==> src/rtl/act_requant_pkg.sv <==
// Shared layer constants (nn_pkg) plus the block-local defaults for the
// activation requantiser (act_requant_pkg).
package nn_pkg;
  localparam int ACC_W     = 22;  // accumulator sum width, signed
  localparam int ACC_FRAC  = 12;  // fractional bits of the sum (Q9.12)
  localparam int ACT_W     = 8;   // activation width, unsigned
  localparam int ACT_FRAC  = 4;   // fractional bits of the activation (Q4.4)
  localparam int N_NEURONS = 10;  // neurons per layer
endpackage

package act_requant_pkg;
  import nn_pkg::*;

  localparam int DEF_FIFO_DEPTH = 4;  // output buffer entries
  localparam int DEF_IDX_W      = 4;  // neuron index width

  // Largest value representable in an unsigned activation of width w.
  function automatic int act_max(input int w);
    return (1 << w) - 1;
  endfunction
endpackage

==> src/rtl/act_requant_if.sv <==
// Activation stream towards the next layer.
// Handshake: the master holds out_data/out_idx/out_last stable while out_valid
// is high and out_ready is low; one word transfers on each rising clock edge
// where out_valid && out_ready; out_valid never waits for out_ready.
interface act_requant_if #(
  parameter int DATA_W = 8,
  parameter int IDX_W  = 4
);
  logic [DATA_W-1:0] out_data;
  logic [IDX_W-1:0]  out_idx;
  logic              out_last;
  logic              out_valid;
  logic              out_ready;

  modport master (
    output out_data,
    output out_idx,
    output out_last,
    output out_valid,
    input  out_ready
  );

  modport slave (
    input  out_data,
    input  out_idx,
    input  out_last,
    input  out_valid,
    output out_ready
  );
endinterface

==> src/rtl/act_requant_sync_fifo.sv <==
// Small synchronous FIFO with a registered storage array. Push and pop on
// the same edge while full is legal (the head leaves as the new word lands).
// A push while full without a pop is refused; the caller decides what that means.
module sync_fifo #(
  parameter int DATA_W = 8,
  parameter int DEPTH  = 4
) (
  input  logic              clk,
  input  logic              reset,
  input  logic              clear,
  input  logic              push,
  input  logic              pop,
  input  logic [DATA_W-1:0] din,
  output logic [DATA_W-1:0] dout,
  output logic              full,
  output logic              empty
);
  localparam int AW = $clog2(DEPTH);

  logic [DATA_W-1:0] mem [DEPTH];
  logic [AW:0]       wr_ptr;
  logic [AW:0]       rd_ptr;
  logic              do_pop;
  logic              do_push;

  // Pointers carry one extra wrap bit to tell full from empty.
  assign empty   = (wr_ptr == rd_ptr);
  assign full    = (wr_ptr[AW] != rd_ptr[AW]) && (wr_ptr[AW-1:0] == rd_ptr[AW-1:0]);
  assign do_pop  = pop && !empty;
  assign do_push = push && (!full || do_pop);
  assign dout    = empty ? '0 : mem[rd_ptr[AW-1:0]];

  // Pointer and storage update; clear only rewinds pointers.
  always_ff @(posedge clk or negedge reset) begin
    if (!reset) begin
      wr_ptr <= '0;
      rd_ptr <= '0;
      for (int i = 0; i < DEPTH; i++) mem[i] <= '0;
    end else if (clear) begin
      wr_ptr <= '0;
      rd_ptr <= '0;
    end else begin
      if (do_push) begin
        mem[wr_ptr[AW-1:0]] <= din;
        wr_ptr              <= wr_ptr + 1'b1;
      end
      if (do_pop) rd_ptr <= rd_ptr + 1'b1;
    end
  end
endmodule

==> src/rtl/act_requant.sv <==
// Requantises finished Q9.12 neuron sums to unsigned Q4.4 activations
// (ReLU, round half up, saturate), buffers them and streams them out tagged
// with a wrapping neuron index. Upstream is never stalled; a sample arriving
// at a full buffer that is not draining is dropped and flagged sticky.
module act_requant
  import nn_pkg::*;
  import act_requant_pkg::*;
#(
  parameter int IN_W       = ACC_W,
  parameter int IN_FRAC    = ACC_FRAC,
  parameter int OUT_W      = ACT_W,
  parameter int OUT_FRAC   = ACT_FRAC,
  parameter int FIFO_DEPTH = DEF_FIFO_DEPTH,
  parameter int NEURONS    = N_NEURONS,
  parameter int IDX_W      = DEF_IDX_W
) (
  input  logic            clk,
  input  logic            reset,
  input  logic            clear,
  input  logic [IN_W-1:0] acc_in,
  input  logic            acc_valid,
  act_requant_if.master   out_if,
  output logic            overflow
);
  localparam int SH = IN_FRAC - OUT_FRAC;
  localparam logic [IN_W:0]      HALF     = (IN_W+1)'(1) << (SH - 1);
  localparam logic [IN_W:0]      SAT_WIDE = (IN_W+1)'(act_max(OUT_W));
  localparam logic [OUT_W-1:0]   SAT      = '1;
  localparam logic [IDX_W-1:0]   IDX_LAST = IDX_W'(NEURONS - 1);

  logic              s1_valid;
  logic [IN_W:0]     s1_r;
  logic [IN_W:0]     s1_r_next;
  logic              s2_valid;
  logic [OUT_W-1:0]  s2_act;
  logic [OUT_W-1:0]  s2_act_next;
  logic [IDX_W-1:0]  idx;
  logic              fifo_full;
  logic              fifo_empty;
  logic [OUT_W-1:0]  fifo_dout;
  logic              handshake;

  assign handshake = out_if.out_valid && out_if.out_ready;

  // ReLU then round half up; one extra bit keeps the rounding add from wrapping.
  always_comb begin
    s1_r_next = '0;
    if (!acc_in[IN_W-1]) s1_r_next = ({1'b0, acc_in} + HALF) >> SH;
  end

  // Stage 1 register: rounded, non-negative value.
  always_ff @(posedge clk or negedge reset) begin
    if (!reset) begin
      s1_valid <= 1'b0;
      s1_r     <= '0;
    end else if (clear) begin
      s1_valid <= 1'b0;
      s1_r     <= '0;
    end else begin
      s1_valid <= acc_valid;
      s1_r     <= s1_r_next;
    end
  end

  // Clamp to the largest activation code.
  always_comb begin
    s2_act_next = s1_r[OUT_W-1:0];
    if (s1_r > SAT_WIDE) s2_act_next = SAT;
  end

  // Stage 2 register: final activation waiting for the FIFO write.
  always_ff @(posedge clk or negedge reset) begin
    if (!reset) begin
      s2_valid <= 1'b0;
      s2_act   <= '0;
    end else if (clear) begin
      s2_valid <= 1'b0;
      s2_act   <= '0;
    end else begin
      s2_valid <= s1_valid;
      s2_act   <= s2_act_next;
    end
  end

  sync_fifo #(
    .DATA_W (OUT_W),
    .DEPTH  (FIFO_DEPTH)
  ) u_fifo (
    .clk   (clk),
    .reset (reset),
    .clear (clear),
    .push  (s2_valid),
    .pop   (handshake),
    .din   (s2_act),
    .dout  (fifo_dout),
    .full  (fifo_full),
    .empty (fifo_empty)
  );

  // Neuron index advances per delivered activation and wraps at the layer end.
  always_ff @(posedge clk or negedge reset) begin
    if (!reset) begin
      idx <= '0;
    end else if (clear) begin
      idx <= '0;
    end else if (handshake) begin
      idx <= (idx == IDX_LAST) ? '0 : idx + 1'b1;
    end
  end

  // Sticky drop flag: a write found the buffer full and nothing leaving.
  always_ff @(posedge clk or negedge reset) begin
    if (!reset) begin
      overflow <= 1'b0;
    end else if (clear) begin
      overflow <= 1'b0;
    end else if (s2_valid && fifo_full && !handshake) begin
      overflow <= 1'b1;
    end
  end

  assign out_if.out_valid = !fifo_empty;
  assign out_if.out_data  = fifo_dout;
  assign out_if.out_idx   = idx;
  assign out_if.out_last  = (idx == IDX_LAST);
endmodule
==> src/flat_wrapper.sv <==
// flat-port wrapper written by rule: the top's interface ports become plain ports
module act_requant_flat import nn_pkg::*; import act_requant_pkg::*;
#(
  parameter int IN_W       = ACC_W,
  parameter int IN_FRAC    = ACC_FRAC,
  parameter int OUT_W      = ACT_W,
  parameter int OUT_FRAC   = ACT_FRAC,
  parameter int FIFO_DEPTH = DEF_FIFO_DEPTH,
  parameter int NEURONS    = N_NEURONS,
  parameter int IDX_W      = DEF_IDX_W
)
  (clk, reset, clear, acc_in, acc_valid, overflow, out_if_out_data, out_if_out_idx, out_if_out_last, out_if_out_valid, out_if_out_ready);
  act_requant_if #(.IDX_W(IDX_W)) out_if_i ();
  input  logic clk;
  input  logic reset;
  input  logic clear;
  input  logic [IN_W-1:0] acc_in;
  input  logic acc_valid;
  output logic overflow;
  output wire logic [$bits(out_if_i.out_data)-1:0] out_if_out_data;
  output wire logic [$bits(out_if_i.out_idx)-1:0] out_if_out_idx;
  output wire logic [$bits(out_if_i.out_last)-1:0] out_if_out_last;
  output wire logic [$bits(out_if_i.out_valid)-1:0] out_if_out_valid;
  input wire logic [$bits(out_if_i.out_ready)-1:0] out_if_out_ready;
  assign out_if_out_data = out_if_i.out_data;
  assign out_if_out_idx = out_if_i.out_idx;
  assign out_if_out_last = out_if_i.out_last;
  assign out_if_out_valid = out_if_i.out_valid;
  assign out_if_i.out_ready = out_if_out_ready;
  act_requant #(.IN_W(IN_W), .IN_FRAC(IN_FRAC), .OUT_W(OUT_W), .OUT_FRAC(OUT_FRAC), .FIFO_DEPTH(FIFO_DEPTH), .NEURONS(NEURONS), .IDX_W(IDX_W)) u_core (.clk(clk), .reset(reset), .clear(clear), .acc_in(acc_in), .acc_valid(acc_valid), .out_if(out_if_i), .overflow(overflow));
endmodule
==> config.mk <==
export PLATFORM = ihp-sg13g2
export DESIGN_NAME = act_requant_flat
export DESIGN_NICKNAME = d
export VERILOG_FILES = /design/src/rtl/act_requant_pkg.sv /design/src/rtl/act_requant_if.sv /design/src/rtl/act_requant_sync_fifo.sv /design/src/rtl/act_requant.sv /design/src/flat_wrapper.sv
export SDC_FILE = /design/constraint.sdc
export NUM_CORES = 1
export LEC_CHECK = 0
export ABC_CLOCK_PERIOD_IN_PS = 3200
export BUFFER_PORTS_ARGS = -buffer_cell sg13g2_buf_2
export CAP_MARGIN = 10
export CORE_ASPECT_RATIO = 1.2
export CORE_MARGIN = 20
export CORE_UTILIZATION = 41
export DETAILED_ROUTE_END_ITERATION = 12
export HOLD_SLACK_MARGIN = 0.15
export MAX_ROUTING_LAYER = Metal4
export SYNTH_ARGS = -nofsm -noshare
export SYNTH_HDL_FRONTEND = slang
export SYNTH_HIERARCHICAL = 1
export SYNTH_SLANG_ARGS = --single-unit
==> constraint.sdc <==
create_clock -name clk -period 3.2 [get_ports clk]
set_input_delay 0.48 -clock clk [delete_from_list [all_inputs] [get_ports clk]]
set_output_delay 0.48 -clock clk [all_outputs]
set_load 0.05 [all_outputs]
Word level (Yosys, flattened, before mapping)
Index checks and enable logic that the tools add are counted.
Operators by class
  add/sub/neg operators: 4
  $lt $le $gt $ge: 4
  equality and inequality tests: 4
  multiplexer cells: 22
  bitwise logic cells: 3
  reductions and logical operators: 16
Operators with widths (number)
  2-to-1 mux 8 bit: 6
  bitwise mux 32 bit: 1
  adder 22 x 8 -> 23 bit (second input constant): 1
  greater-than comparator 23 x 8 -> 1 bit (second input constant): 1
  2-to-1 mux 23 bit: 1
  binary-select mux 8 bit (select 2 bit): 1
  demux 8 bit (select 2 bit): 1
  2-to-1 mux 15 bit: 1
  2-to-1 mux 3 bit: 4
  2-to-1 mux 4 bit: 3
  nonzero test 2 bit: 4
  logical AND 1 bit: 7
  adder 3 x 1 -> 3 bit (second input constant): 2
  >= comparator 3 bit (second input constant): 2
  inverter 2 -> 3 bit: 2
  adder 4 x 1 -> 4 bit (second input constant): 1
  equality test 4 bit (second input constant): 1
  2-to-1 mux 1 bit: 4
  equality test 3 bit: 1
  zero test 1 bit: 3
  < comparator 3 x 1 -> 1 bit (second input constant): 1
  equality test 2 bit: 1
  AND reduction 2 bit: 1
  logical OR 1 bit: 1
  other kinds (2): 2
Storage, ports and cells
  flip-flop bits (word level): 76
  input bits: 27
  output and inout port bits: 15

Logic depth before layout (Yosys ltp)
Gate-level depths: netlist of the first run.
  depth after elaboration: 8
  depth in mapped cells: 12
  depth with buffers taken out: 8

Hierarchy
Netlist of the first run, hierarchy kept.
Modules (own cells, without submodules)
  sync_fifo: times used 1, cells an instance 132, area each 3322.2 sq um, sequential area each 1861.6 sq um
  act_requant: times used 1, cells an instance 125, area each 2351.5 sq um, sequential area each 1420.7 sq um

Least setup slack after synthesis of the first run
Ideal clock, no wire load.
  kind: reg2reg
  start point: register u_core.u_fifo.rd_ptr[0]
  end point: register u_core/u_fifo/mem[16] in the netlist's numbering
  arrival: 1.623 ns
  required time: 3.078 ns
  slack: 1.455 ns
  cell stages (with the launch flop): 12
  cells stage by stage: dfrbpq_1 buf_8 xnor2_1 nand3b_1 buf_1 inv_1 nor2b_1 inv_1 and4_1 buf_4 nor4_2 mux2_1
Between the ends
  cells in the longest elaborated chain, start to end: 7
Ends and longest elaborated chain
  start: declaration: line act_requant_sync_fifo.sv:22  | logic [AW:0] rd_ptr;
  start signal: assignment: line act_requant_sync_fifo.sv:47  | if (do_pop) rd_ptr <= rd_ptr + 1'b1;
  equality test 3 bit: line act_requant_sync_fifo.sv:27  | assign empty = (wr_ptr == rd_ptr);
  named net u_core.fifo_empty: line act_requant.sv:39  | logic fifo_empty;
  zero test 1 bit: line act_requant.sv:122  | assign out_if.out_valid = !fifo_empty;
  logical AND 1 bit: line act_requant.sv:43  | assign handshake = out_if.out_valid && out_if.out_ready;
  named net u_core.handshake: line act_requant.sv:41  | logic handshake;
  logical AND 1 bit: line act_requant_sync_fifo.sv:29  | assign do_pop = pop && !empty;
  logical OR 1 bit: line act_requant_sync_fifo.sv:30  | assign do_push = push && (!full || do_pop);
  logical AND 1 bit: line act_requant_sync_fifo.sv:30
  AND reduction 2 bit (no source line)
  end signal: indexed assignment: line act_requant_sync_fifo.sv:44  | mem[wr_ptr[AW-1:0]] <= din;
  end: declaration: line act_requant_sync_fifo.sv:20  | logic [DATA_W-1:0] mem [DEPTH];
The timed path passes the listed nets, and every way through them passes these cells.
A chain may end at the register's enable or synchronous reset.

Worst setup path in the final report of the first run
  start point: register u_core.u_fifo.wr_ptr[1]
  end point: register u_core/u_fifo/mem[10] in the netlist's numbering
Between the ends
  cells in the longest elaborated chain, start to end: 7
Ends and longest elaborated chain
  start: declaration: line act_requant_sync_fifo.sv:21  | logic [AW:0] wr_ptr;
  start signal: assignment: line act_requant_sync_fifo.sv:45  | wr_ptr <= wr_ptr + 1'b1;
  equality test 3 bit: line act_requant_sync_fifo.sv:27
  named net u_core.fifo_empty: line act_requant.sv:39
  zero test 1 bit: line act_requant.sv:122
  logical AND 1 bit: line act_requant.sv:43
  named net u_core.handshake: line act_requant.sv:41
  logical AND 1 bit: line act_requant_sync_fifo.sv:29
  logical OR 1 bit: line act_requant_sync_fifo.sv:30
  logical AND 1 bit: line act_requant_sync_fifo.sv:30
  AND reduction 2 bit (no source line)
The timed path passes the listed nets, and every way through them passes these cells.

==> results of run 1 <==
[area by class of cell]
| cell class | instances | area, µm² | share of cell area (%) |
|---|---|---|---|
| sequential | 67 | 3280 | 50.7 |
| multi-input combinational | 162 | 2180 | 33.8 |
| timing repair buffer | 54 | 454 | 7.01 |
| clock buffer | 17 | 392 | 6.06 |
| inverter | 16 | 87.1 | 1.35 |
| clock inverter | 13 | 70.8 | 1.09 |
[worst max-delay path by stage]
| stage | startpoint | to | slack, ns | cells after the start |
|---|---|---|---|---|
| after floorplan | u_core/u_fifo/rd_ptr[0]$_DFFE_PN0P_ | u_core/u_fifo/mem[16]$_DFFE_PN0P_ | 1.45 | 11 |
| after global placement | u_core/u_fifo/wr_ptr[0]$_DFFE_PN0P_ | u_core/u_fifo/mem[13]$_DFFE_PN0P_ | 1.15 | 9 |
| after detailed placement | u_core/u_fifo/wr_ptr[0]$_DFFE_PN0P_ | u_core/u_fifo/mem[10]$_DFFE_PN0P_ | 1.11 | 9 |
| after CTS | u_core/u_fifo/wr_ptr[0]$_DFFE_PN0P_ | u_core/u_fifo/mem[10]$_DFFE_PN0P_ | 1.09 | 9 |
| after global routing | u_core/u_fifo/wr_ptr[1]$_DFFE_PN0P_ | u_core/u_fifo/mem[10]$_DFFE_PN0P_ | 0.87 | 9 |
| final | u_core/u_fifo/wr_ptr[1]$_DFFE_PN0P_ | u_core/u_fifo/mem[10]$_DFFE_PN0P_ | 1.08 | 9 |
[kinds of logic after synthesis]
logic type | after synthesis | share of synthesized area, %
and+or+nand+nor | 83 | 14.5
DFF | 67 | 57.9
muxes | 43 | 16.6
buffers and inverters | 28 | 3.65
AOI/OAI and AO/OA | 18 | 2.88
xor gates and xnor gates | 18 | 4.61
[metal layers]
layer	global-route usage (%)	wire length, µm
Metal4	0	58
Metal2	12.5	4610
Metal3	7.62	3520
Metal5	-	0
[registers in the layout, summed over array words and instances, names as in the netlist]
name,count
u_core/overflow,1
u_core/s1_valid,1
u_core/u_fifo/wr_ptr,3
u_core/u_fifo/rd_ptr,3
u_core/out_if.out_idx,4
u_core/s1_r,14
u_core/s2_act,8
u_core/s2_valid,1
u_core/u_fifo/mem,32
[power breakdown]
part / total (mW) / switching, mW / internal, mW
Combinational: 0.113 / 0.0530 / 0.0602
Sequential: 1.22 / 0.0203 / 1.20
Clock: 0.621 / 0.232 / 0.388
[critical path: stages, from the launching register on]
cell,delay [ns]
sg13g2_dfrbpq_1,0.26
sg13g2_xnor2_1,0.14
sg13g2_nand3b_1,0.13
sg13g2_inv_1,0.08
sg13g2_nor2b_1,0.24
sg13g2_inv_1,0.07
sg13g2_and4_1,0.13
sg13g2_buf_1,0.14
sg13g2_nor4_2,0.54
sg13g2_mux2_1,0.28
[placed cells by master, fill, tap and decap left out]
cell / Yosys / layout
sg13g2_dfrbpq_1: 67 / 67
sg13g2_mux2_1: 35 / 35
sg13g2_buf_2: 1 / 34
sg13g2_inv_1: 16 / 29
sg13g2_nor2_1: 21 / 21
sg13g2_buf_1: 8 / 20
sg13g2_buf_8: 1 / 16
sg13g2_a21oi_1: 13 / 13
sg13g2_xnor2_1: 12 / 12
sg13g2_nor2b_1: 9 / 9
sg13g2_nand2_1: 8 / 8
sg13g2_mux4_1: 8 / 8
sg13g2_and2_1: 8 / 8
sg13g2_nand3_1: 6 / 6
sg13g2_xor2_1: 6 / 6
sg13g2_nand4_1: 5 / 5
sg13g2_o21ai_1: 5 / 5
sg13g2_nor4_2: 4 / 4
sg13g2_nor3_1: 4 / 4
sg13g2_or3_1: 4 / 4
sg13g2_and4_1: 3 / 3
sg13g2_nand2b_1: 3 / 3
sg13g2_nand3b_1: 3 / 3
sg13g2_buf_4: 2 / 1
sg13g2_or2_1: 1 / 1
sg13g2_or4_1: 1 / 1
sg13g2_nor3_2: 1 / 1
sg13g2_and3_1: 1 / 1
sg13g2_nor4_1: 1 / 1
[metrics by stage]
stage / utilization, % / setup slack, ns / power, mW
after floorplan: - / 1.45 / 1.30
after global placement: 45.0 / 1.15 / 1.34
after detailed placement: 45.0 / 1.11 / 1.35
after CTS: 48.5 / 1.09 / 1.97
after global routing: 48.5 / 0.865 / 2.01
final: 48.5 / 1.08 / 1.96
==> load_flow_metrics.sql, run 1 <==
INSERT INTO impl_metrics (metric_group, metric, value, unit) VALUES
('clock_tree', 'post_cts.resized_instances', '0', ''),
('clock_tree', 'clock_tree_buf_depth', '2', ''),
('die', 'floorplan.initialDensity', '42.5', '%'),
('worst_hold_path', 'worst_hold_path.num_cells', '1', ''),
('critical_path', 'setup.worst_path.end_class', 'flop', ''),
('die', 'rows', '33', ''),
('detailed_routing', 'drt-wirelength-per-cell', '24.9', 'µm'),
('clock_tree', 'post_cts.repair.setup_buffers', '0', ''),
('synthesis', 'yosysSeqAreaShare', '57.9', '%'),
('layout', 'stdcell_area', '6470', 'µm²'),
('synthesis', 'synth_most_common_cell', 'sg13g2_dfrbpq_1', ''),
('synthesis', 'synth_top_cells_by_count', 'sg13g2_dfrbpq_1, sg13g2_mux2_1, sg13g2_nor2_1, sg13g2_inv_1, sg13g2_a21oi_1', ''),
('detailed_routing', 'vias', '1979', ''),
('global_route', 'grt-ovfl-total', '0', ''),
('worst_hold_path', 'min_path_type', 'flop to flop', ''),
('clock_tree', 'worstSkewPairLatency', '0.33', 'ns'),
('sta', 'pins_over_their_fanout_limit', '1', ''),
('sta', 'tns', '0', 'ns'),
('sta', 'timing.max_slew.rel_slack', '74.6', '%'),
('synthesis', 'post_syn_area', '5670', 'µm²'),
('clock_tree', 'clock_tree.htree_level_count', '4', ''),
('synthesis', 'yosys-top-cells-area', 'sg13g2_dfrbpq_1, sg13g2_mux2_1, sg13g2_mux4_1', ''),
('synthesis', 'synthFlopType', 'sg13g2_dfrbpq_1', ''),
('clock_tree', 'tritoncts', 'built', ''),
('sta', 'timing.final.setup_violations', '0', ''),
('critical_path', 'path_class', 'flop to flop', ''),
('synthesis', 'mean_instance_size_in_the_synthesized_netlist', '22.1', 'µm²'),
('die', 'die_w', '147', 'µm'),
('flow_run', 'cap_violations', '0', ''),
('place', 'numPlacedInstances', '299', ''),
('layout', 'fillCellCount', '757', ''),
('run_status', 'violations_in_the_final_reports', 'max-fanout violations', ''),
('sta', 'rsz0062_at_grt', 'false', ''),
('critical_path', 'regToRegStartpoint', 'u_core/u_fifo/wr_ptr[1]$_DFFE_PN0P_', ''),
('die', 'die-area', '24900', 'µm²'),
('sta', 'max_clock_freq', '471', 'MHz'),
('clock_tree', 'clk_pin_slew', '0.03', 'ns'),
('run_status', 'status', 'complete, but fails checks', ''),
('detailed_routing', 'remaining_drc_errors', '0', ''),
('place', 'dp_hpwl', '5720', 'µm'),
('sta', 'fin_skew', '0.00502', 'ns'),
('synthesis', 'netlist.area_leader.share', '57.9', '%'),
('critical_path', 'path_max_fanout', '8', ''),
('synthesis', 'synth_area_leader_cell', 'sg13g2_dfrbpq_1', ''),
('pwr', 'vdd_ir_drop_max', '0.00424', 'V'),
('sta', 'finalHoldViolations', '0', ''),
('pwr', 'power_per_cell_area', '302', 'nW/µm²'),
('clock_tree', 'clk_root_buffer_cell', 'sg13g2_buf_4', ''),
('die', 'die_h', '169', 'µm'),
('layout', 'area_delta_synth_final', '14.0', '%'),
('sta', 'final_min_period_over_clock_period', '66.4', '%'),
('critical_path', 'crit_required', '3.41', 'ns'),
('layout', 'layout.cells.non_filler', '329', ''),
('place', 'finalWeightedCongestion', '0.622', ''),
('layout', 'antenna_cells_inserted', '0', ''),
('clock_tree', 'post_cts_hold_buffer_count', '0', ''),
('clock_tree', 'numCtsBuffers', '17', ''),
('pwr', 'leakage', '465', 'nW'),
('detailed_routing', 'per_cell_via_count_in_the_routed_design', '6.02', ''),
('die', 'floorplan.tapcells', '0', ''),
('place', 'io_buffer_count', '34', ''),
('global_route', 'global_route_wire_length_before_repair', '13400', 'µm'),
('sta', 'fin_worst_hold_slack', '0.257', 'ns'),
('synthesis', 'postSynthRegisterBits', '67', ''),
('place', 'detailed_place.area', '6010', 'µm²'),
('detailed_routing', 'drt_iter0_drc', '61', ''),
('critical_path', 'r2r.worst_path.cells', '9', ''),
('detailed_routing', 'drt-pass1-iter-count', '4', ''),
('worst_hold_path', 'hold_path_startpoint', 'u_core/s1_valid$_DFF_PN0_', ''),
('layout', 'finish.net_count', '345', ''),
('synthesis', 'post_synth_num_cell_types', '29', '');
No activity file was read; power rests on OpenSTA's default activity.
==> run 2: changes to the inputs <==
--- a/config.mk
+++ b/config.mk
@@ -5,7 +5,7 @@
 export SDC_FILE = /design/constraint.sdc
 export NUM_CORES = 1
 export LEC_CHECK = 0
-export ABC_CLOCK_PERIOD_IN_PS = 3200
+export ABC_CLOCK_PERIOD_IN_PS = 2000
 export BUFFER_PORTS_ARGS = -buffer_cell sg13g2_buf_2
 export CAP_MARGIN = 10
 export CORE_ASPECT_RATIO = 1.2
==> constraint.sdc (replaced) <==
create_clock -name clk -period 2 [get_ports clk]
set_input_delay 0.3 -clock clk [delete_from_list [all_inputs] [get_ports clk]]
set_output_delay 0.3 -clock clk [all_outputs]
set_load 0.05 [all_outputs]
==> load_flow_metrics.sql, run 2 (same netlist as run 1, synthesis figures left out) <==
INSERT INTO impl_metrics (metric_group, metric, value, unit) VALUES
('run_status', 'status', 'complete, but fails checks', ''),
('run_status', 'violations_in_the_final_reports', 'max-fanout violations', ''),
('pwr', 'seqPwrFrac', '62.3', '%'),
('global_route', 'grt_max_degree', '17', ''),
('sta', 'tns', '0', 'ns'),
('place', 'detailed_place.area', '6040', 'µm²'),
('clock_tree', 'worstSkewPairLatency', '0.33', 'ns'),
('detailed_routing', 'drt_iter0_drc', '88', ''),
('die', 'die_w', '147', 'µm'),
('sta', 'worstMarginPinSlew', '0.429', 'ns'),
('critical_path', 'cp_data_arrival_time', '1.57', 'ns'),
('detailed_routing', 'drt-wirelength-per-cell', '24.4', 'µm'),
('pwr', 'power_switching_share', '15.7', '%'),
('sta', 'rsz0062_at_grt', 'false', ''),
('clock_tree', 'clock_sinks', '67', ''),
('clock_tree', 'clock_tree.htree_level_count', '4', ''),
('critical_path', 'path_max_fanout', '8', ''),
('layout', 'area_delta_synth_final', '16.4', '%'),
('critical_path', 'setup.worst_path.end_class', 'primary output', ''),
('die', 'die_h', '169', 'µm'),
('critical_path', 'path_class', 'flop to primary output', ''),
('layout', 'drive_above_1_share', '17.7', '%'),
('pwr', 'power.internal', '2.64', 'mW'),
('global_route', 'grt_antenna_before_repair', '0', ''),
('critical_path', 'cell_with_the_most_instances_on_the_worst_path', 'sg13g2_buf_1', ''),
('layout', 'finish.net_count', '355', ''),
('detailed_routing', 'per_cell_via_count_in_the_routed_design', '5.80', ''),
('detailed_routing', 'postRouteAntennaNets', '0', ''),
('layout', 'antenna_cells_inserted', '0', ''),
('critical_path', 'crit_required', '1.70', 'ns'),
('pwr', 'power_switching', '0.493', 'mW'),
('layout', 'max_flop_register', 'u_core/u_fifo/mem', ''),
('die', 'floorplan.tapcells', '0', ''),
('clock_tree', 'tritoncts', 'built', ''),
('clock_tree', 'clk_pin_slew', '0.03', 'ns'),
('critical_path', 'crit_path_max_incr_delay', '0.30', 'ns'),
('detailed_routing', 'finalWirelength', '8260', 'µm'),
('detailed_routing', 'vias', '1966', ''),
('layout', 'final_core_util', '49.5', '%'),
('die', 'boundaryPins', '42', ''),
('pwr', 'share_clk_of_total_power', '31.8', '%'),
('layout', 'reg.largest.list', 'u_core/u_fifo/mem (32), u_core/s1_r (14), u_core/s2_act (8)', ''),
('layout', 'final_common_cell', 'sg13g2_dfrbpq_1', ''),
('place', 'io_buffer_count', '34', ''),
('global_route', 'track_usage', '6.96', '%'),
('critical_path', 'critPathSlowestCell', 'sg13g2_buf_1', ''),
('global_route', 'vias_in_the_first_global_route', '2142', ''),
('sta', 'final_min_period_over_clock_period', '93.6', '%'),
('pwr', 'power_per_cell_area', '475', 'nW/µm²'),
('pwr', 'leakage', '460', 'nW'),
('global_route', 'global_route_wire_length_before_repair', '13600', 'µm'),
('place', 'finalWeightedCongestion', '0.622', ''),
('sta', 'timing.max_slew.rel_slack', '82.9', '%'),
('sta', 'max_clock_freq', '534', 'MHz'),
('clock_tree', 'numCtsBuffers', '17', ''),
('place', 'dp_hpwl', '6000', 'µm'),
('detailed_routing', 'remaining_drc_errors', '0', ''),
('die', 'die-area', '24900', 'µm²'),
('worst_hold_path', 'min_path_type', 'input pin to flop', ''),
('pwr', 'vdd_ir_drop_max', '0.00372', 'V'),
('layout', 'final_cell_mix', 'sg13g2_dfrbpq_1, sg13g2_buf_2, sg13g2_mux2_1, sg13g2_inv_1, sg13g2_buf_1', ''),
('sta', 'fin_worst_hold_slack', '0.177', 'ns'),
('pwr', 'share_of_total_power_in_combinational_logic', '6.0', '%'),
('die', 'floorplan.initialDensity', '42.5', '%'),
('flow_run', 'cap_violations', '0', ''),
('global_route', 'grt-ovfl-total', '0', ''),
('sta', 'finalHoldViolations', '0', ''),
('sta', 'timing.final.setup_violations', '0', ''),
('sta', 'fin_skew', '0.00371', 'ns'),
('die', 'rows', '33', ''),
('layout', 'stdcell_area', '6600', 'µm²'),
('sta', 'finalWorstPathRequiredPeriod', '1.87', 'ns'),
('critical_path', 'crit_chain', 'buf_1 -> buf_1 -> mux4_1 -> and2_1 -> buf_2', ''),
('sta', 'slew_violations', '0', ''),
('sta', 'pins_over_their_fanout_limit', '1', ''),
('critical_path', 'worst_setup_path_start_kind', 'flop', ''),
('clock_tree', 'clock_tree_buf_depth', '2', ''),
('pwr', 'power.total', '3.14', 'mW'),
('die', 'core_area', '13400', 'µm²'),
('detailed_routing', 'drt-pass1-iter-count', '4', ''),
('layout', 'largest_register_ffs', '32', ''),
('clock_tree', 'clk_root_buffer_cell', 'sg13g2_buf_4', '');
==> run 2: cell types whose count changed in the layout (fill, tap and decap cells not counted), sizes merged <==
cell,before,now
dlygate4sd3,0,4
buf,71,77
==> run 2: power groups by stage <==
stage / registers [mW] / clock network (mW) / logic [mW]
3_3_place_gp: 1.97 / 0 / 0.182
2_1_floorplan: 1.96 / 0 / 0.121
5_1_grt: 1.96 / 1.07 / 0.208
4_1_cts: 1.95 / 1.02 / 0.188
3_5_place_dp: 1.97 / 0 / 0.184
6_report: 1.95 / 0.997 / 0.187
==> run 2: what timing repair did <==
action                                 CTS  global route
endpoints found under the hold margin    2             1
hold buffers                             3             1
resized for setup                        0             3
setup buffers                            0             1
setup endpoints to repair                0            24
==> run 2: worst paths after layout <==
path                                                           from                           endpoint  slack, ns  depth (start not counted)
worst max-delay path            u_core/u_fifo/rd_ptr[0]$_DFFE_PN0P_                 out_if_out_data[0]       0.13                          5
worst min-delay path                                     acc_in[19]          u_core/s1_r[11]$_DFF_PN0_       0.18                          3
worst max register to register  u_core/u_fifo/wr_ptr[0]$_DFFE_PN0P_  u_core/u_fifo/mem[23]$_DFFE_PN0P_       0.27                         10
worst min register to register            u_core/s1_valid$_DFF_PN0_          u_core/s2_valid$_DFF_PN0_       0.26                          1
max in group asynchronous                                     reset  u_core/u_fifo/mem[10]$_DFFE_PN0P_       1.27                          3
min in group asynchronous                                     reset        u_core/overflow$_DFFE_PN0P_       0.20                          1
==> run 2: area by class of cell <==
class	instances	area, µm²
fillers	753	6750
clock buffers	17	392
multi-input cells	162	2190
inverters	16	87.1
flip-flops and latches	67	3280
repair buffers	64	581
clock inverters	13	70.8
==> run 2: worst max-delay path, delay by kind of cell, from the launching register on <==
family        cells  cell delay (ns)
buf+inv           3             0.66
mux               1             0.29
flops             1             0.20
simple gates      1             0.08
==> run 2: metrics by stage <==
stage	worst slack [ns]	instances
after global placement	0.0477	304
after CTS	0.00267	337
after floorplan	0.255	257
after detailed placement	0.0151	304
after global routing	0.0207	339
final	0.127	339
==> run 2: layer usage <==
layer / GRT usage [%] / vias to the layer above / routed length (µm)
Metal1: - / 1105 / -
Metal2: 13.2 / 844 / 4760
Metal3: 7.46 / 17 / 3400
Metal4: 0 / 0 / 98
Metal5: - / - / 0
==> run 3: changes to the inputs <==
--- a/config.mk
+++ b/config.mk
@@ -5,12 +5,13 @@
 export SDC_FILE = /design/constraint.sdc
 export NUM_CORES = 1
 export LEC_CHECK = 0
-export ABC_CLOCK_PERIOD_IN_PS = 2000
+export ABC_CLOCK_PERIOD_IN_PS = 2300
 export BUFFER_PORTS_ARGS = -buffer_cell sg13g2_buf_2
 export CAP_MARGIN = 10
 export CORE_ASPECT_RATIO = 1.2
 export CORE_MARGIN = 20
 export CORE_UTILIZATION = 41
+export CTS_CLUSTER_SIZE = 4
 export DETAILED_ROUTE_END_ITERATION = 12
 export HOLD_SLACK_MARGIN = 0.15
 export MAX_ROUTING_LAYER = Metal4
@@ -18,3 +19,4 @@
 export SYNTH_HDL_FRONTEND = slang
 export SYNTH_HIERARCHICAL = 1
 export SYNTH_SLANG_ARGS = --single-unit
+export TNS_END_PERCENT = 1
==> constraint.sdc (replaced) <==
create_clock -name clk -period 2.3 [get_ports clk]
set_input_delay 0.345 -clock clk [delete_from_list [all_inputs] [get_ports clk]]
set_output_delay 0.345 -clock clk [all_outputs]
set_load 0.05 [all_outputs]
==> load_flow_metrics.sql, run 3 (same netlist as run 1, synthesis figures left out) <==
INSERT INTO impl_metrics (metric_group, metric, value, unit) VALUES
('sta', 'pins_over_their_fanout_limit', '1', ''),
('pwr', 'vdd_ir_drop_max', '0.00490', 'V'),
('layout', 'max_flop_register', 'u_core/u_fifo/mem', ''),
('sta', 'finalHoldViolations', '0', ''),
('layout', 'largest_register_ffs', '32', ''),
('layout', 'antenna_cells_inserted', '0', ''),
('sta', 'fin_worst_hold_slack', '0.190', 'ns'),
('detailed_routing', 'drt-wirelength-per-cell', '24.4', 'µm'),
('layout', 'area_delta_synth_final', '14.6', '%'),
('sta', 'fin_skew', '0.00802', 'ns'),
('die', 'rows', '33', ''),
('global_route', 'grt_antenna_before_repair', '0', ''),
('place', 'finalWeightedCongestion', '0.622', ''),
('layout', 'final_cell_mix', 'sg13g2_dfrbpq_1, sg13g2_buf_2, sg13g2_mux2_1, sg13g2_inv_1, sg13g2_nor2_1', ''),
('global_route', 'grt_max_degree', '17', ''),
('die', 'die_w', '147', 'µm'),
('worst_hold_path', 'min_path_type', 'input pin to flop', ''),
('die', 'floorplan.initialDensity', '42.5', '%'),
('sta', 'timing.max_slew.rel_slack', '75.6', '%'),
('global_route', 'global_route_wire_length_before_repair', '12900', 'µm'),
('clock_tree', 'numCtsBuffers', '17', ''),
('detailed_routing', 'drt_iter0_drc', '62', ''),
('global_route', 'track_usage', '6.69', '%'),
('layout', 'reg.largest.list', 'u_core/u_fifo/mem (32), u_core/s1_r (14), u_core/s2_act (8)', ''),
('run_status', 'violations_in_the_final_reports', 'max-fanout violations', ''),
('critical_path', 'crit_required', '1.96', 'ns'),
('sta', 'rsz0062_at_grt', 'false', ''),
('global_route', 'grt-ovfl-total', '0', ''),
('layout', 'seq_area', '3280', 'µm²'),
('clock_tree', 'tritoncts', 'built', ''),
('die', 'boundaryPins', '42', ''),
('critical_path', 'worst-r2r-setup-slack', '0.44', 'ns'),
('sta', 'tns', '0', 'ns'),
('critical_path', 'path_class', 'flop to primary output', ''),
('clock_tree', 'clk_root_buffer_cell', 'sg13g2_buf_4', ''),
('detailed_routing', 'remaining_drc_errors', '0', ''),
('clock_tree', 'clock_sinks', '67', ''),
('layout', 'area_occupied_by_multi_input_gates', '2180', 'µm²'),
('clock_tree', 'clk_pin_slew', '0.03', 'ns'),
('detailed_routing', 'per_cell_via_count_in_the_routed_design', '5.73', ''),
('critical_path', 'cp_data_arrival_time', '1.58', 'ns'),
('detailed_routing', 'finalWirelength', '8080', 'µm'),
('flow_run', 'cap_violations', '0', ''),
('place', 'io_buffer_count', '34', ''),
('place', 'place_worst_setup_slack', '0.454', 'ns'),
('layout', 'fillCellCount', '771', ''),
('sta', 'post-route-worst-setup-slack', '0.377', 'ns'),
('critical_path', 'path_max_fanout', '8', ''),
('die', 'floorplan.tapcells', '0', ''),
('die', 'die_h', '169', 'µm'),
('layout', 'final_common_cell', 'sg13g2_dfrbpq_1', ''),
('sta', 'finalWorstPathRequiredPeriod', '1.92', 'ns'),
('run_status', 'status', 'complete, but fails checks', ''),
('detailed_routing', 'drt-pass1-iter-count', '4', ''),
('sta', 'final_min_period_over_clock_period', '83.6', '%'),
('pwr', 'leakage', '460', 'nW'),
('critical_path', 'setup.worst_path.end_class', 'primary output', ''),
('sta', 'max_clock_freq', '520', 'MHz'),
('sta', 'slew_violations', '0', ''),
('sta', 'worstMarginPinSlew', '0.611', 'ns'),
('layout', 'finish.net_count', '347', ''),
('global_route', 'vias_in_the_first_global_route', '2031', ''),
('detailed_routing', 'postRouteAntennaNets', '0', ''),
('layout', 'drive_above_1_share', '17.8', '%'),
('clock_tree', 'worstSkewPairLatency', '0.33', 'ns'),
('clock_tree', 'post_cts.repair.setup_buffers', '0', ''),
('pwr', 'power_per_cell_area', '418', 'nW/µm²'),
('sta', 'timing.final.setup_violations', '0', ''),
('place', 'dp_hpwl', '5880', 'µm'),
('die', 'die-area', '24900', 'µm²'),
('clock_tree', 'clock_tree_buf_depth', '2', ''),
('clock_tree', 'clock_tree.htree_level_count', '4', ''),
('critical_path', 'worst_setup_path_start_kind', 'flop', ''),
('die', 'core_area', '13400', 'µm²'),
('detailed_routing', 'vias', '1896', '');
run 3: changes by cell type in the layout (fill, tap and decap cells not counted):
cell | before | now
sg13g2_nor2b_2 | 2 | 0
sg13g2_dlygate4sd3_1 | 4 | 1
sg13g2_nor2b_1 | 7 | 9
sg13g2_buf_1 | 24 | 18
sg13g2_buf_8 | 17 | 16
sg13g2_buf_2 | 35 | 37
run 3: where the power goes:
group          internal (mW)  switching (mW)
logic                 0.0852          0.0737
registers               1.67          0.0287
clock network          0.540           0.319
run 3: critical path, stage by stage, from the launching register on:
cell             delay (ns)
sg13g2_dfrbpq_1        0.19
sg13g2_buf_1           0.24
sg13g2_buf_1           0.30
sg13g2_mux4_1          0.30
sg13g2_and2_1          0.08
sg13g2_buf_2           0.13
run 3: routing by layer:
layer	wire [µm]	part of all wire [%]	track usage [%]	up-vias
Metal1	-	-	-	1086
Metal2	4700	58	12.4	808
Metal3	3370	42	7.45	2
Metal4	10	0.12	0	0
Metal5	0	0	-	-
run 3: cell type report:
class | count | share of cell area (%)
inverter | 16 | 1.34
clock buffer | 17 | 6.03
multi-input combinational | 162 | 33.6
timing repair buffer | 56 | 7.43
clock inverter | 13 | 1.09
sequential | 67 | 50.5
run 3: what timing repair did:
action / in CTS / in global routing
gates resized for setup: 0 / 0
hold buffers: 0 / 1
endpoints found under the hold margin: 0 / 1
endpoints found under the setup margin: 0 / 0
run 3: worst paths after layout:
kind	from	end	depth (start not counted)
max in group asynchronous	reset	u_core/s1_r[9]$_DFF_PN0_	4
worst max register to register	u_core/u_fifo/wr_ptr[0]$_DFFE_PN0P_	u_core/u_fifo/mem[14]$_DFFE_PN0P_	9
worst min register to register	u_core/s1_valid$_DFF_PN0_	u_core/s2_valid$_DFF_PN0_	1
worst min-delay path	acc_in[20]	u_core/s1_r[13]$_DFF_PN0_	2
min in group asynchronous	reset	u_core/u_fifo/wr_ptr[0]$_DFFE_PN0P_	1
worst max-delay path	u_core/u_fifo/rd_ptr[0]$_DFFE_PN0P_	out_if_out_data[0]	5
run 3: through the flow:
stage	instances	power, mW	util, %	area [µm²]
floorplan	257	1.81	-	5670
global placement	300	1.87	45.1	6020
detailed placement	300	1.87	45.1	6020
CTS	330	2.74	48.6	6480
global route	331	2.81	48.7	6500
finish	331	2.72	48.7	6500
